`src/rtl/tree_pkg.sv`:
```
`default_nettype none
// ============================================================================
//  Module      : tree_pkg
//  Description : Shared widths, loader state encoding and the beat-insert
//                helper used by the decision-tree feature loader.
//  Revision    : 1.0  initial release
// ============================================================================
package tree_pkg;

  // Feature vector width; must equal the tree input width.
  localparam int FEAT_W   = 51;
  // Stream beat width.
  localparam int CHUNK_W  = 8;
  // Beats per frame, rounded up so the final partial beat is included.
  localparam int N_CHUNK  = (FEAT_W + CHUNK_W - 1) / CHUNK_W;
  // Beat counter width; must hold N_CHUNK so the post-frame value fits.
  localparam int CNT_W    = 3;
  // Settle counter width; covers SETTLE values 1..15.
  localparam int SETTLE_W = 4;

  // Loader state. Literals carry an ST_ prefix so they cannot collide with
  // the SETTLE parameter of the loader.
  typedef enum logic [1:0] {
    ST_LOAD   = 2'd0,
    ST_DROP   = 2'd1,
    ST_SETTLE = 2'd2,
    ST_OUT    = 2'd3
  } tree_ld_state_t;

  // Writes one beat into its slice of the feature vector. Bits of the beat
  // that would land above FEAT_W-1 simply have no destination, which gives
  // the truncation of the final partial beat for free.
  function automatic logic [FEAT_W-1:0] put_beat(
    input logic [FEAT_W-1:0]  feat,
    input logic [CHUNK_W-1:0] data,
    input logic [CNT_W-1:0]   idx
  );
    logic [FEAT_W-1:0] w_res;
    w_res = feat;
    for (int b = 0; b < FEAT_W; b++) begin
      if ((b / CHUNK_W) == int'(idx)) begin
        w_res[b] = data[b % CHUNK_W];
      end
    end
    return w_res;
  endfunction

endpackage : tree_pkg
`default_nettype wire

```
`src/rtl/tree_settle_cnt.sv`:
```
`default_nettype none
// ============================================================================
//  Module      : tree_settle_cnt
//  Description : Loadable down-counter with a zero flag; times how long the
//                tree output is allowed to settle before it is sampled.
//  Revision    : 1.0  initial release
// ============================================================================
module tree_settle_cnt
  import tree_pkg::*;
(
  input  logic                clk,
  input  logic                rst_n,
  input  logic                i_load,
  input  logic [SETTLE_W-1:0] i_load_val,
  input  logic                i_dec,
  output logic                o_zero
);

  logic [SETTLE_W-1:0] r_cnt;

  // Load takes priority over decrement; the count saturates at zero.
  always_ff @(posedge clk) begin
    if (!rst_n) begin
      r_cnt <= '0;
    end else if (i_load) begin
      r_cnt <= i_load_val;
    end else if (i_dec && (r_cnt != '0)) begin
      r_cnt <= r_cnt - 1'b1;
    end
  end

  assign o_zero = (r_cnt == '0);

endmodule : tree_settle_cnt
`default_nettype wire

```
`src/rtl/tree_feature_loader.sv`:
```
`default_nettype none
// ============================================================================
//  Module      : tree_feature_loader
//  Description : Assembles a byte-serial feature stream into the 51-bit tree
//                input, waits SETTLE cycles, captures the 1-bit class and
//                returns it on a valid/ready result channel.
//  Revision    : 1.0  initial release
// ============================================================================
module tree_feature_loader
  import tree_pkg::*;
#(
  // Cycles between vector completion and result sampling, 1..15.
  parameter int SETTLE = 1
) (
  input  logic               clk,
  input  logic               rst_n,
  input  logic               s_valid,
  output logic               s_ready,
  input  logic [CHUNK_W-1:0] s_data,
  input  logic               s_last,
  output logic [FEAT_W-1:0]  feat_o,
  input  logic               class_i,
  output logic               m_valid,
  input  logic               m_ready,
  output logic               m_class,
  output logic               err_len
);

  localparam logic [SETTLE_W-1:0] c_SETTLE_VAL = SETTLE_W'(SETTLE);
  localparam logic [CNT_W-1:0]    c_LAST_BEAT  = CNT_W'(N_CHUNK - 1);

  tree_ld_state_t    r_state;
  tree_ld_state_t    w_state_nxt;
  logic [CNT_W-1:0]  r_cnt;
  logic [CNT_W-1:0]  w_cnt_nxt;
  logic [FEAT_W-1:0] r_feat;
  logic [FEAT_W-1:0] w_feat_nxt;
  logic              r_m_valid;
  logic              w_m_valid_nxt;
  logic              r_m_class;
  logic              w_m_class_nxt;
  logic              r_err_len;
  logic              w_err_len_nxt;
  logic              w_settle_load;
  logic              w_settle_dec;
  logic              w_settle_zero;
  logic              w_s_ready;
  logic              w_xfer;

  // Beats are only taken while assembling or flushing a bad frame, so a new
  // frame can never overlap a pending result.
  assign w_s_ready = (r_state == ST_LOAD) || (r_state == ST_DROP);
  assign w_xfer    = s_valid && w_s_ready;

  tree_settle_cnt u_settle_cnt (
    .clk        (clk),
    .rst_n      (rst_n),
    .i_load     (w_settle_load),
    .i_load_val (c_SETTLE_VAL),
    .i_dec      (w_settle_dec),
    .o_zero     (w_settle_zero)
  );

  // State register.
  always_ff @(posedge clk) begin
    if (!rst_n) begin
      r_state <= ST_LOAD;
    end else begin
      r_state <= w_state_nxt;
    end
  end

  // Datapath registers: beat count, feature vector, result and error pulse.
  always_ff @(posedge clk) begin
    if (!rst_n) begin
      r_cnt     <= '0;
      r_feat    <= '0;
      r_m_valid <= 1'b0;
      r_m_class <= 1'b0;
      r_err_len <= 1'b0;
    end else begin
      r_cnt     <= w_cnt_nxt;
      r_feat    <= w_feat_nxt;
      r_m_valid <= w_m_valid_nxt;
      r_m_class <= w_m_class_nxt;
      r_err_len <= w_err_len_nxt;
    end
  end

  // Next-state and datapath update; everything holds unless a case says so.
  always_comb begin
    w_state_nxt   = r_state;
    w_cnt_nxt     = r_cnt;
    w_feat_nxt    = r_feat;
    w_m_valid_nxt = r_m_valid;
    w_m_class_nxt = r_m_class;
    w_err_len_nxt = 1'b0;
    w_settle_load = 1'b0;
    w_settle_dec  = 1'b0;

    case (r_state)
      ST_LOAD: begin
        if (w_xfer) begin
          if (r_cnt == c_LAST_BEAT) begin
            w_feat_nxt = put_beat(r_feat, s_data, r_cnt);
            w_cnt_nxt  = r_cnt + 1'b1;
            if (s_last) begin
              w_state_nxt   = ST_SETTLE;
              w_settle_load = 1'b1;
            end else begin
              // Frame too long: flag it now and flush the remainder.
              w_err_len_nxt = 1'b1;
              w_state_nxt   = ST_DROP;
            end
          end else if (s_last) begin
            // Frame too short: throw the partial vector away and restart.
            w_err_len_nxt = 1'b1;
            w_cnt_nxt     = '0;
            w_feat_nxt    = '0;
          end else begin
            w_feat_nxt = put_beat(r_feat, s_data, r_cnt);
            w_cnt_nxt  = r_cnt + 1'b1;
          end
        end
      end

      ST_DROP: begin
        if (w_xfer && s_last) begin
          w_cnt_nxt   = '0;
          w_feat_nxt  = '0;
          w_state_nxt = ST_LOAD;
        end
      end

      ST_SETTLE: begin
        if (w_settle_zero) begin
          w_m_class_nxt = class_i;
          w_m_valid_nxt = 1'b1;
          w_state_nxt   = ST_OUT;
        end else begin
          w_settle_dec = 1'b1;
        end
      end

      ST_OUT: begin
        if (r_m_valid && m_ready) begin
          w_m_valid_nxt = 1'b0;
          w_cnt_nxt     = '0;
          w_feat_nxt    = '0;
          w_state_nxt   = ST_LOAD;
        end
      end

      default: begin
        w_state_nxt = ST_LOAD;
      end
    endcase
  end

  assign s_ready = w_s_ready;
  assign feat_o  = r_feat;
  assign m_valid = r_m_valid;
  assign m_class = r_m_class;
  assign err_len = r_err_len;

endmodule : tree_feature_loader
`default_nettype wire

```
`config.mk`:
```
export PLATFORM = ihp-sg13g2
export DESIGN_NAME = tree_feature_loader
export DESIGN_NICKNAME = d
export VERILOG_FILES = /design/src/rtl/tree_pkg.sv /design/src/rtl/tree_settle_cnt.sv /design/src/rtl/tree_feature_loader.sv
export SDC_FILE = /design/constraint.sdc
export NUM_CORES = 1
export LEC_CHECK = 0
export ABC_AREA = 1
export BUFFER_PORTS_ARGS = -buffer_cell sg13g2_buf_2
export CELL_PAD_IN_SITES_DETAIL_PLACEMENT = 2
export CELL_PAD_IN_SITES_GLOBAL_PLACEMENT = 2
export CORE_MARGIN = 24
export CORE_UTILIZATION = 29
export CTS_BUF_LIST = sg13g2_buf_4 sg13g2_buf_8 sg13g2_buf_16
export DETAILED_ROUTE_END_ITERATION = 8
export PLACE_DENSITY = 0.65
export SLEW_MARGIN = 20
export SYNTH_ARGS = -nofsm -noshare
export SYNTH_HDL_FRONTEND = slang
export SYNTH_HIERARCHICAL = 1
export SYNTH_SLANG_ARGS = --single-unit
```
`constraint.sdc`:
```
create_clock -name clk -period 1.2 [get_ports clk]
set_input_delay 0.06 -clock clk [delete_from_list [all_inputs] [get_ports clk]]
set_output_delay 0.06 -clock clk [all_outputs]
set_load 0.02 [all_outputs]
```
# [Word level (Yosys, flattened, before mapping)]
# Cells that the tools add are included.
[totals] mem_bits_rw=0 memories=0 latchBits=0 regBits=63 in_bits=14 mem_bits_ro=0 output_inout_bits=55
[classes] n_div=0 order_cmp=0 shift=0 n_reduce_logical=18 muxes=83 n_bitwise=1 add_sub_neg=2 multipliers=0 n_eq_ne=15
[op_table] cell="51-bit two-way mux" n=5
[op_table] cell="51-bit case mux with 3 select lines" n=1
[op_table] cell="1-bit two-way mux" n=63
[op_table] cell="3-bit two-way mux" n=5
[op_table] cell="3-bit equality test (first input constant)" n=4
[op_table] cell="2-bit two-way mux" n=6
[op_table] cell="3-bit case mux with 3 select lines" n=1
[op_table] cell="2-bit case mux with 4 select lines" n=1
[op_table] cell="2-bit by 3-bit equality test with 1-bit output (first input constant)" n=2
[op_table] cell="2-bit by 1-bit inequality test with 1-bit output (second input constant)" n=3
[op_table] cell="3-bit AND reduction" n=2
[op_table] cell="5-bit AND reduction" n=1
[op_table] cell="2-bit equality test (second input constant)" n=2
[op_table] cell="1-bit logical AND" n=4
[op_table] cell="4-bit logical NOT" n=1
[op_table] cell="2-bit inequality test (second input constant)" n=2
[op_table] cell="4-bit AND reduction" n=1
[op_table] cell="2-bit nonzero test" n=2
[op_table] cell="4-bit nonzero test" n=1
[op_table] cell="4-bit by 1-bit subtractor with 4-bit output (second input constant)" n=1
[op_table] cell="3-bit by 1-bit adder with 3-bit output (second input constant)" n=1
[op_table] cell="3-bit equality test (second input constant)" n=1
[op_table] cell="3-bit logical NOT" n=1
[op_table] cell="3-bit nonzero test" n=1
[op_table] cell="other kinds (7)" n=7

# [Logic depth before layout (Yosys ltp)]
# Gate-level depths: netlist (run 1).
[logic_depth] ltp_word=6 depth_mapped=11 depth_no_buf=9

# [Cells and area by module]
# Netlist (run 1), hierarchy kept.
[modules_own_cells] module="tree_feature_loader" cells_per_inst=488 area_per_inst_um2=6793.1 n_inst=1
[modules_own_cells] module="tree_settle_cnt" cells_per_inst=35 area_per_inst_um2=459.0 n_inst=1

# [Worst setup path after synthesis (run 1)]
# Ideal clock, no wire load.
[synth_timing] kind="register to register" startpoint="reg r_cnt[0] (netlist name)" endpoint="reg u_settle_cnt.r_cnt[1]" setup_time_ns=0.129 slack_ns=0.166 synth_period_minus_slack_ns=1.034 t_arrival_ns=0.905 t_required_ns=1.071 path_stages_with_launch=11 path_buffers=2 cell_sequence="dfrbpq_1 -> buf_16 -> inv_8 -> nand3_1 -> buf_4 -> inv_1 -> and4_1 -> inv_2 -> nand3b_1 -> nor2_1 -> nor3_1"
[synth_rtl] item="to (signal assigned)" line_no="tree_settle_cnt.sv:26" source="r_cnt <= i_load_val;"
[synth_rtl] item="to (signal assigned)" line_no="tree_settle_cnt.sv:28" source="r_cnt <= r_cnt - 1'b1;"
[synth_rtl] item="to (decl)" line_no="tree_settle_cnt.sv:19" source="logic [SETTLE_W-1:0] r_cnt;"

# [Final worst setup path (run 1)]
[layout_timing] startpoint="reg r_state[1]" endpoint="reg r_err_len (netlist: err_len)"
[layout_via] elab_chain_cells=4
[layout_rtl] item="from (decl)" line_no="tree_feature_loader.sv:32" source="tree_ld_state_t r_state;"
[layout_rtl] item="from (signal assigned)" line_no="tree_feature_loader.sv:69" source="r_state <= w_state_nxt;"
[layout_rtl] item="2-bit by 1-bit equality test with 1-bit output or 2-bit logical NOT (tied branches)" line_no="tree_feature_loader.sv:52, tree_feature_loader.sv:101"
[layout_rtl] item="1-bit logical OR" line_no="tree_feature_loader.sv:52" source="assign w_s_ready = (r_state == ST_LOAD) || (r_state == ST_DROP);"
[layout_rtl] item="1-bit logical AND" line_no="tree_feature_loader.sv:53" source="assign w_xfer = s_valid && w_s_ready;"
[layout_rtl] item="3-bit AND reduction (no line) (*)"
[layout_rtl] item="to (signal assigned)" line_no="tree_feature_loader.sv:86" source="r_err_len <= w_err_len_nxt;"
[layout_rtl] item="to (decl)" line_no="tree_feature_loader.sv:42" source="logic r_err_len;"
# Every way passes the cells marked *; elsewhere a longest branch is shown, timed or not.
# A chain may end at the register's enable or synchronous reset.

==> results.md, run 1 <==
* Dominant cell type by area after synthesis: dfrbpq_1
* Cells after synthesis at 523
* Diodes inserted at 0
* Yosys warns at 4
* Synth area leaders: dfrbpq_1 (43%), nand2_1 (19%), nand3_1 (9.8%)
* Worst-Margin Slew at 0.282 ns
* Share of layout cells above drive strength 1 at 0.206
* Area added between synthesis and finish at 29.4%
* Antenna Nets Post-Route at 0
* Clock tree root buffer cell: buf_8
* Fin area at 0.00939 mm^2
* Antenna violations before repair at 0
* Clock Tree Buf Depth at 2
* Achievable frequency at 0.895 GHz
* Ports at between 60 and 70
* Largest net degree at the start of global routing at 17
* Per-cell routed wire length at approximately 27 um
* Die Area at 0.0425 mm^2
* Yosys top cell area share at 0.426
* TritonCTS Sinks at 63
* Via count at about 3800
* Power density cells at 645 mW/mm^2
* Storage element area at a little over 0.003 mm^2
* Critical path data arrival time at 1.29 ns
* CTS tree: done
* Rel. slew slack at 0.888
* LEAKAGE at ~1000 nW
* Drt first pass iters at 4
* Post-route DRC at 0
* Floorplan row count at 41
* Gr ovfl total at 0
* Max FO, Critical Path at 4
* Syn Std Cell Area at between 0.007 and 0.008 mm^2
* Post-Route Skew at 0.00333 ns
* Die Span X at 206 um
* Initial Utilization at 0.296
* Max-fanout violation count at 1
* CP Class: reg -> reg
* GRT Resource Usage Total at 0.0643
* Max-cap violation count at 0
* Min Hold Slack at 0.127 ns
* Status: finished, violations left
* Tmin final at between 1 and 1.5 ns
* DP Wirelength at 14.9 mm
* RSZ-0062 raised after global routing: true
* Worst skew pair latency at 0.30 ns
* Tap cells at 0
* CTS Buf Count at 17
* Placement Cell Area at 0.00842 mm^2
* Buffers on Ports at 68
* DRT Wirelength at 19.7 mm
* Worst min-delay path class: in -> reg
* Failing checks: max-fanout violations
* GP Congestion at ~0.51
* Avg Cell Area, Syn at 13.9 um^2
* Area taken by multi-input logic gates at between 0.003 and 0.004 mm^2
* CP endpoint kind: flip-flop
* Final hold violations at 0
* Synth cell types at 26
* Yosys reg bits at between 60 and 70
* DIE HEIGHT at 206 um
* Critical Path RT at 1.37 ns
* Startpoint types: flip-flop
* Fin nets at between 700 and 800
* Number of global-route vias before repair at 4252
* Routed vias/inst at 5.34
* Clock H-tree levels at 4
* Max Slew Vio Count at 0
* Worst VDD drop at 0.0133 V
* Core ar. at approximately 0.024 mm^2
* Reg clk slew, reported paths at 0.03 ns
* Seq/Total Area, Yosys at 0.426
* Global-route wire length before repair at 30.5 mm
* # setup viols final at 0
* Post-layout util at 0.383
* Crit share post-route at 0.931
* Fill cells at about 1700
* Initial detailed-routing violation count at 121
-- what timing repair did --
item | 4_1_cts | 5_1_grt
resized for setup | 1 | 13
endpoints found under the setup margin | 6 | 54
pin swaps | 1 | 4
endpoints found under the hold margin | 7 | 0
hold buffers | 5 | 0
setup buffers | 2 | 5
-- per-layer routing --
layer | GRT usage | vias to the layer above | wire length, um
Metal2 | 0.160 | 1750 | 10800
Metal5 | 0 | - | 0
Metal1 | - | 2078 | -
Metal4 | 0 | 0 | 53
Metal3 | 0.103 | 12 | 8850
-- through the flow --
step                total power, W  TNS [ns]  std cells  worst slack, ns
finish                     0.00605         0        719           0.0829
global route               0.00622   -0.0222        719         -0.00860
CTS                        0.00609         0        714           0.0131
detailed placement         0.00324         0        689          0.00536
global placement           0.00324         0        689           0.0554
floorplan                  0.00313         0        587            0.166
-- Yosys cell counts --
cell / instances
buf_1: 9
and4_1: 1
tielo: 1
dfrbpq_1: 63
nand2_1: 185
nor2_2: 5
xor2_1: 1
a21oi_1: 63
nand3_1: 78
tiehi: 2
nor3_1: 10
nor2b_1: 9
nor2_1: 29
xnor2_1: 2
a21oi_2: 1
buf_4: 4
inv_2: 1
inv_1: 22
buf_8: 11
nor3_2: 2
nand3b_1: 1
buf_16: 6
inv_8: 2
buf_2: 2
nand2_2: 7
o21ai_1: 6
-- sequential cells by signal, indices dropped and copies added (netlist names) --
name,cells
feat_o,51
u_settle_cnt/r_cnt,4
r_cnt,3
r_state,2
err_len,1
m_class,1
m_valid,1
-- report_power, final --
part | switching (W) | internal (W)
registers | 0.0000124 | 0.00287
logic | 0.000223 | 0.000133
clock network | 0.000815 | 0.00200
-- final timing paths --
path,endpoint,slack [ns],start,depth (start not counted)
worst max register to register,err_len$_SDFF_PN0_,0.08,r_state[1]$_SDFFE_PN0P_,5
worst min register to register,u_settle_cnt/r_cnt[3]$_SDFFE_PN0P_,0.30,u_settle_cnt/r_cnt[3]$_SDFFE_PN0P_,2
worst min-delay path,feat_o[13]$_SDFFE_PN0P_,0.13,s_data[5],5
worst max-delay path,err_len$_SDFF_PN0_,0.08,r_state[1]$_SDFFE_PN0P_,5
-- logic make-up after synthesis --
| group | count (synthesis) | share of synthesized area |
|---|---|---|
| and+or+nand+nor | 327 | 0.362 |
| xor gates and xnor gates | 3 | 0.00600 |
| buffers and inverters | 57 | 0.115 |
| other | 3 | 0.00300 |
| AOI/OAI and AO/OA | 70 | 0.0883 |
| DFF | 63 | 0.426 |
-- final cells by class --
type | count | share of cell area
clock buffers | 17 | 0.0798
clock inverters | 1 | 0.000580
inverters | 25 | 0.0174
multi-input cells | 400 | 0.353
flip-flops and latches | 63 | 0.330
tie cells | 67 | 0.0518
repair buffers | 146 | 0.167
-- cell usage in the layout, fill, tap and decap left out, drive strengths merged --
cell	n
nand2	192
buf	158
nand3	78
tiehi	64
a21oi	64
dfrbpq	63
nor2	34
inv	26
nor3	12
nor2b	9
o21ai	6
dlygate4sd3	5
tielo	3
xnor2	2
and4	1
nand3b	1
xor2	1
-- worst max-delay path, cell delays in order (launching register included) --
cell and delay (ns):
dfrbpq_1 0.19, buf_1 0.12, nor2_1 0.13, nand3_1 0.08, dlygate4sd3_1 0.40, a21oi_1 0.07
No activity file was read; power rests on OpenSTA's default activity.
==> run 2: changes to the inputs <==
--- a/config.mk
+++ b/config.mk
@@ -9,6 +9,7 @@
 export BUFFER_PORTS_ARGS = -buffer_cell sg13g2_buf_2
 export CELL_PAD_IN_SITES_DETAIL_PLACEMENT = 2
 export CELL_PAD_IN_SITES_GLOBAL_PLACEMENT = 2
+export CORE_ASPECT_RATIO = 0.5
 export CORE_MARGIN = 24
 export CORE_UTILIZATION = 29
 export CTS_BUF_LIST = sg13g2_buf_4 sg13g2_buf_8 sg13g2_buf_16
==> run 2 against run 1 <==
  * First-iteration DRC count increased by 40%
  * Design area increased by 0.85%
  * Count of clock-buffer cells in the layout unchanged
  * The flow still finishes with violations (max-fanout violations)
  * Wire length increased by 0.71%
==> results.md, run 2 (synthesis results as in run 1) <==
* Status: finished, violations left
* Failing checks: max-fanout violations
* Diodes inserted at 0 (unchanged)
* Buffers on Ports at 68 (unchanged)
* Routed vias/inst at 5.23 (-2.0%)
* CTS tree: done
* Critical-path cell list: nand2_1 > inv_1 > nand2_1 > nand2_1 > nor2_2 > buf_8 > inv_8 > buf_8 > buf_1 > nand2_1 > a21oi_1
* Post-route DRC at 0 (unchanged)
* Fin nets at 740 (+0.82%)
* Drt first pass iters at 4 (unchanged)
* Slowest cell on the critical path: dfrbpq_2
* Sw Pwr at 0.00107 W (+2.3%)
* Per-cell routed wire length at 27.4 um (-0.12%)
* Largest register FFs at 51 (unchanged)
* Rel. slew slack at 0.902 (+0.0142)
* Area added between synthesis and finish at 30.5%
* Max FO, Critical Path at 8 (+4)
* Crit path largest cell delay at 0.22 ns (-0.18 ns)
* Startpoint types: flip-flop
* Clock tree root buffer cell: buf_8
* Power density cells at 643 mW/mm^2 (-0.24%)
* DP Wirelength at 14.9 mm (-0.14%)
* TritonCTS Sinks at 63 (unchanged)
* Worst-Margin Slew at 0.246 ns (-0.0357 ns)
* Critical path data arrival time at 1.26 ns (-0.03 ns)
* Initial Utilization at 0.307 (+0.0107)
* Power share of the combinational group at 0.062 (+0.003)
* Post-layout util at 0.401 (+0.0172)
* Final Non-Filler Cells at 725 (+0.83%)
* Tmin final at 1.09 ns (-0.0239 ns)
* Max-cap violation count at 0 (unchanged)
* GP Congestion at 0.501 (-1.6%)
* Gr ovfl total at 0 (unchanged)
* CP Class: reg -> reg
* Largest net degree at the start of global routing at 17 (unchanged)
* Worst min-delay path class: in -> reg
* Metal2 Wirelength at 10.7 mm (-1.2%)
* CTS Buf Count at 17 (unchanged)
* Number of global-route vias before repair at 4326 (+1.7%)
* Initial detailed-routing violation count at 169 (+40%)
* LEAKAGE at 915 nW (-5.8%)
* Post-Route Skew at 0.00351 ns (+0.000178 ns)
* Clock H-tree levels at 4 (unchanged)
* Max Slew Vio Count at 0 (unchanged)
* Routed wl Metal4 at 63 um (+19%)
* Sequential share of power at 0.473 (-0.003)
* Antenna violations before repair at 0 (unchanged)
* Achievable frequency at 0.915 GHz (+2.2%)
* Sw frac at 0.177 (+0.00289)
* Max-fanout violation count at 1 (unchanged)
* Core ar. at 0.0236 mm^2 (-3.5%)
* Die Span X at 272 um (+32%)
* Most frequent CP cell: nand2_1
* Global-route wire length before repair at 30.8 mm (+1.2%)
* Fin worst setup slack at 0.107 ns (+0.0239 ns)
* Clock Tree Buf Depth at 2 (unchanged)
* GRT Resource Usage Total at 0.0624 (-0.00192)
* CP endpoint kind: flip-flop
* Ports at 69 (unchanged)
* Pint at 0.00501 W (+0.25%)
* Final hold violations at 0 (unchanged)
* Inst Count DP at 693 (+0.58%)
* # setup viols final at 0 (unchanged)
* Power, Total at 0.00609 W (+0.61%)
* Antenna Nets Post-Route at 0 (unchanged)
* DRT Wirelength at 19.8 mm (+0.71%)
* Floorplan row count at 28 (-32%)
* Via count at 3793 (-1.2%)
* Metal3 WL at 9.11 mm (+2.9%)
* Tap cells at 0 (unchanged)
* Reg clk slew, reported paths at 0.03 ns (about the same)
* Share of layout cells above drive strength 1 at 0.210 (+0.00381)
* Commonest non-fill, non-tap cell in the layout: nand2_1
* Worst VDD drop at 0.0626 V (+370%)
* Place WS at -0.0611 ns (-0.0665 ns)
* Worst skew pair latency at 0.30 ns (about the same)
* DIE HEIGHT at 160 um (-22%)
* Commonest non-fill, non-tap cells in the layout: nand2_1 (185), buf_2 (85), nand3_1 (78), tiehi (64), a21oi_1 (63)
* Clock share of power at 0.465 (about the same)
* Die Area at 0.0434 mm^2 (+2.2%)
* Critical Path RT at 1.37 ns (about the same)
* Crit share post-route at 0.911 (-0.0200)
## run 2: repair_timing
| action | in CTS | in global routing |
|---|---|---|
| resized for setup | 0 | 13 |
| setup endpoints to repair | 26 | 40 |
| hold buffers | 3 | 0 |
| pin swaps | 2 | 3 |
| setup buffers | 2 | 9 |
| hold endpoints to repair | 7 | 0 |
## run 2: layout make-up
type                       instances  area [um^2]
fill                            1667        14200
multi-input combinational        400         3310
sequential                        63         3090
timing repair buffer             152         1650
clock buffer                      17          749
tie                               67          486
inverter                          25          165
clock inverter                     1         5.44
## run 2: per-layer routing
metal,GRT usage,vias to the layer above,share of wire
Metal5,0,-,0
Metal3,0.104,16,0.46
Metal4,0,0,0.0032
Metal2,0.149,1689,0.54
Metal1,-,2088,-
## run 2: path summary, 6_finish.rpt
path | cells past startpoint | startpoint | slack [ns] | endpoint
worst min-delay path | 3 | s_last | 0.05 | err_len$_SDFF_PN0_
worst max-delay path | 11 | r_state[0]$_SDFFE_PN0P_ | 0.11 | feat_o[28]$_SDFFE_PN0P_
worst max register to register | 11 | r_state[0]$_SDFFE_PN0P_ | 0.11 | feat_o[28]$_SDFFE_PN0P_
worst min register to register | 2 | u_settle_cnt/r_cnt[3]$_SDFFE_PN0P_ | 0.31 | u_settle_cnt/r_cnt[3]$_SDFFE_PN0P_
## run 2: worst max-delay path: cells and delay by family (launching register included)
| family | cells | cell delay, ns |
|---|---|---|
| compound gates | 1 | 0.08 |
| buf+inv | 5 | 0.34 |
| flops | 1 | 0.22 |
| simple gates | 5 | 0.33 |
## run 2: through the flow
step	instance area (um^2)	hold WS [ns]	setup TNS, ns
floorplan	7720	0.146	0
global placement	8490	0.225	-0.186
detailed placement	8490	0.246	-0.312
CTS	9340	0.0332	0
global route	9470	0.0416	-0.00933
finish	9470	0.0522	0
## run 2: power by group through the flow
stage / sequential [W] / clock (W) / combinational (W)
after floorplan: 0.00291 / 0 / 0.000221
after global placement: 0.00290 / 0 / 0.000359
after detailed placement: 0.00290 / 0 / 0.000360
after CTS: 0.00288 / 0.00288 / 0.000372
after global routing: 0.00288 / 0.00298 / 0.000423
final: 0.00288 / 0.00283 / 0.000378
==> run 3: changes to the inputs <==
--- a/config.mk
+++ b/config.mk
@@ -5,7 +5,6 @@
 export SDC_FILE = /design/constraint.sdc
 export NUM_CORES = 1
 export LEC_CHECK = 0
-export ABC_AREA = 1
 export BUFFER_PORTS_ARGS = -buffer_cell sg13g2_buf_2
 export CELL_PAD_IN_SITES_DETAIL_PLACEMENT = 2
 export CELL_PAD_IN_SITES_GLOBAL_PLACEMENT = 2
@@ -14,7 +13,7 @@
 export CORE_UTILIZATION = 29
 export CTS_BUF_LIST = sg13g2_buf_4 sg13g2_buf_8 sg13g2_buf_16
 export DETAILED_ROUTE_END_ITERATION = 8
-export PLACE_DENSITY = 0.65
+export PLACE_DENSITY = 0.62
 export SLEW_MARGIN = 20
 export SYNTH_ARGS = -nofsm -noshare
 export SYNTH_HDL_FRONTEND = slang
==> run 3 against run 2 <==
  * The flow still finishes with violations (max-fanout violations)
  * Cell count down 29%
  * Sequential power about the same
  * Setup slack worse by 0.070 ns
  * Via count down 23%
  * Clock skew up 0.0027 ns
  * Highest routed layer unchanged
  * Worst hold slack worse by 0.027 ns
  * Largest power group unchanged
  * Power down 0.74%
  * Sequential share of layout area up 5.5 points
  * Sequential cell count unchanged
  * Global-route usage down 0.32 points
  * Non-clock buffer count down 27
==> results.md, run 3 <==
* Power, Total at 0.00604 W (-0.74%)
* Commonest cells in the netlist: dfrbpq_1 (63), o21ai_1 (60), nand3_1 (55), a21oi_2 (45), a21oi_1 (15)
* Synth area leaders: dfrbpq_1 (51%), a21oi_2 (11%), o21ai_1 (9.0%)
* GP Congestion at 0.503 (+0.34%)
* Worst Reg-to-Reg Cells at 8 (-3)
* Largest register FFs at 51 (unchanged)
* Post-route DRC at 0 (unchanged)
* TritonCTS Sinks at 63 (unchanged)
* Worst min-delay path class: in -> reg
* DIE HEIGHT at 150 um (-6.0%)
* Storage element area at 0.00309 mm^2 (-0.18%)
* Failing checks: max-fanout violations
* LEAKAGE at 789 nW (-14%)
* Yosys reg bits at 63 (unchanged)
* GRT Metal3 Usage at 0.0900 (-0.0144)
* DRT Wirelength at 16.3 mm (-18%)
* Worst skew pair latency at 0.30 ns (about the same)
* Die Span X at 253 um (-7.0%)
* Yosys top cell area share at 0.509 (+0.0831)
* CTS tree: done
* Most frequent CP cell: buf_2
* Post-layout util at 0.403 (+0.00198)
* Synth cell types at 35 (+35%)
* Status: finished, violations left
* CTS Buf Count at 17 (unchanged)
* Slowest cell on the critical path: dlygate4sd3_1
* Worst Hold Depth at 3 (unchanged)
* DP Wirelength at 12.6 mm (-16%)
* # setup viols final at 0 (unchanged)
* Initial detailed-routing violation count at 138 (-18%)
* Most frequent cell after synthesis: dfrbpq_1
* Cells after synthesis at 338 (-35%)
* Area added between synthesis and finish at 33.4%
* Tap cells at 0 (unchanged)
* Clock H-tree levels at 4 (unchanged)
* CP endpoint kind: flip-flop
* Max-fanout violation count at 1 (unchanged)
* Crit share post-route at 0.969 (+0.0585)
* Levels on crit path at 8 (-3)
* Routed vias/inst at 5.65 (+7.9%)
* Clock tree root buffer cell: buf_8
* Diodes inserted at 0 (unchanged)
* Initial Utilization at 0.302 (-0.00508)
* Critical-path cell list: dlygate4sd3_1 > buf_2 > nor2b_1 > a21oi_1 > buf_2 > buf_1 > o21ai_1 > a21oi_2
* Final hold violations at 0 (unchanged)
* Antenna violations before repair at 0 (unchanged)
* Busiest grt layer: Metal2
* Avg Cell Area, Syn at 18.0 um^2 (+29%)
* Via count at 2919 (-23%)
* Yosys warns at 4 (unchanged)
* Area taken by multi-input logic gates at 0.00246 mm^2 (-26%)
* Post-Route Skew at 0.00618 ns (+0.00267 ns)
* Achievable frequency at 0.860 GHz (-6.0%)
* Per-cell routed wire length at 31.6 um (+15%)
* CP bufs+invs at 4 (-1)
* Critical path data arrival time at 1.34 ns (+0.08 ns)
* GRT Resource Usage Total at 0.0591 (-0.00322)
* Fin nets at 532 (-28%)
* Commonest non-fill, non-tap cell in the layout: buf_2
* Worst path top cell family by delay: buffers and inverters
* Startpoint types: primary input
* Syn Std Cell Area at 0.00607 mm^2 (-16%)
* CP Class: in -> reg
* Rel. slew slack at 0.879 (-0.0229)
* Core ar. at 0.0201 mm^2 (-15%)
* Synth Flop Type: dfrbpq_1
* Buffers on Ports at 68 (unchanged)
* Ports at 69 (unchanged)
* Fill cells at 1341 (-20%)
* Gr ovfl total at 0 (unchanged)
* Seq/Total Area, Yosys at 0.509 (+0.0831)
* Reg clk slew, reported paths at 0.03 ns (about the same)
* Dominant cell type by area after synthesis: dfrbpq_1
* Die Area at 0.0380 mm^2 (-13%)
* Critical Path RT at 1.38 ns (about the same)
* Max-cap violation count at 0 (unchanged)
* RSZ-0062 raised after global routing: true
* Largest net degree at the start of global routing at 17 (unchanged)
* Worst VDD drop at 0.0260 V (-58%)
* Max Slew Vio Count at 0 (unchanged)
* Commonest non-fill, non-tap cells in the layout: buf_2 (83), tiehi (64), dfrbpq_1 (62), o21ai_1 (60), nand3_1 (55)
* Tmin final at 1.16 ns (+0.0702 ns)
* Worst-Margin Slew at 0.303 ns (+0.0575 ns)
* Share of layout cells above drive strength 1 at 0.323 (+0.113)
* GR Layer Usage Metal4 at 0.00178 (+0.00178)
* Drt first pass iters at 4 (unchanged)
* Floorplan row count at 26 (-7.1%)
* Max FO, Critical Path at 7 (-1)
* Crit path largest cell delay at 0.36 ns (+0.14 ns)
* Clock Tree Buf Depth at 2 (unchanged)
* Metal2 GRT Util at 0.153 (+0.00420)
* Power density cells at 747 mW/mm^2 (+16%)
* Number of global-route vias before repair at 3360 (-22%)
* Antenna Nets Post-Route at 0 (unchanged)
* Global-route wire length before repair at 25.0 mm (-19%)
-- run 3: final timing paths --
kind,startpoint,endpoint,slack (ns)
min,s_data[4],feat_o[36]$_SDFFE_PN0P_,0.03
min reg2reg,feat_o[36]$_SDFFE_PN0P_,feat_o[36]$_SDFFE_PN0P_,0.30
max,s_valid,feat_o[39]$_SDFFE_PN0P_,0.04
max reg2reg,r_cnt[0]$_SDFFE_PN0P_,feat_o[28]$_SDFFE_PN0P_,0.04
-- run 3: metrics by stage --
step / instances / area, um^2 / setup WS, ns / setup TNS [ns] / hold slack (ns)
2_1_floorplan: 402 / 6530 / 0.0405 / 0 / 0.147
3_3_place_gp: 497 / 7240 / -0.00222 / -0.00434 / 0.259
3_5_place_dp: 497 / 7240 / -0.0299 / -0.188 / 0.265
4_1_cts: 517 / 8030 / 0.00957 / 0 / 0.00694
5_1_grt: 517 / 8090 / -0.0502 / -0.937 / 0.0187
6_report: 517 / 8090 / 0.0367 / 0 / 0.0252
-- run 3: cell families (layout without fill, tap and decap cells) --
kind of cell    count (synthesis)  after routing  synth area share
simple gates                  107            107             0.162
mux                             1              1           0.00299
flops                          63             63             0.509
compound gates                126            126             0.233
other cells                     3             67           0.00359
xor+xnor                        2              2           0.00478
buf+inv                        36            151            0.0849
-- run 3: power breakdown --
group	switching, W	internal, W	total [W]
sequential	0.0000108	0.00288	0.00289
combinational	0.000231	0.000120	0.000351
clock	0.000800	0.00199	0.00280
total	0.00104	0.00500	0.00604
-- run 3: what timing repair did --
item | 4_1_cts | 5_1_grt
resized for setup | 1 | 16
setup buffers | 1 | 0
endpoints found under the setup margin | 32 | 50
pin swaps | 1 | 0
endpoints found under the hold margin | 1 | 0
hold buffers | 1 | 0
-- run 3: layer usage --
metal	wire, um	part of all wire
Metal2	9300	0.57
Metal3	6860	0.42
Metal5	0	0
Metal4	179	0.011
-- run 3: worst min-delay path: cells and delay by family --
family	cells	cell delay, ns
AOI/OAI and AO/OA	1	0.05
buffers and inverters	1	0.12
and+or+nand+nor	1	0.06
-- run 3: cell type report --
cell class	count	area share
Clock buffer	17	0.0926
Clock inverter	1	0.000673
Inverter	8	0.00561
Multi-Input combinational cell	236	0.304
Sequential cell	63	0.382
Tie cell	67	0.0601
Timing Repair Buffer	125	0.155
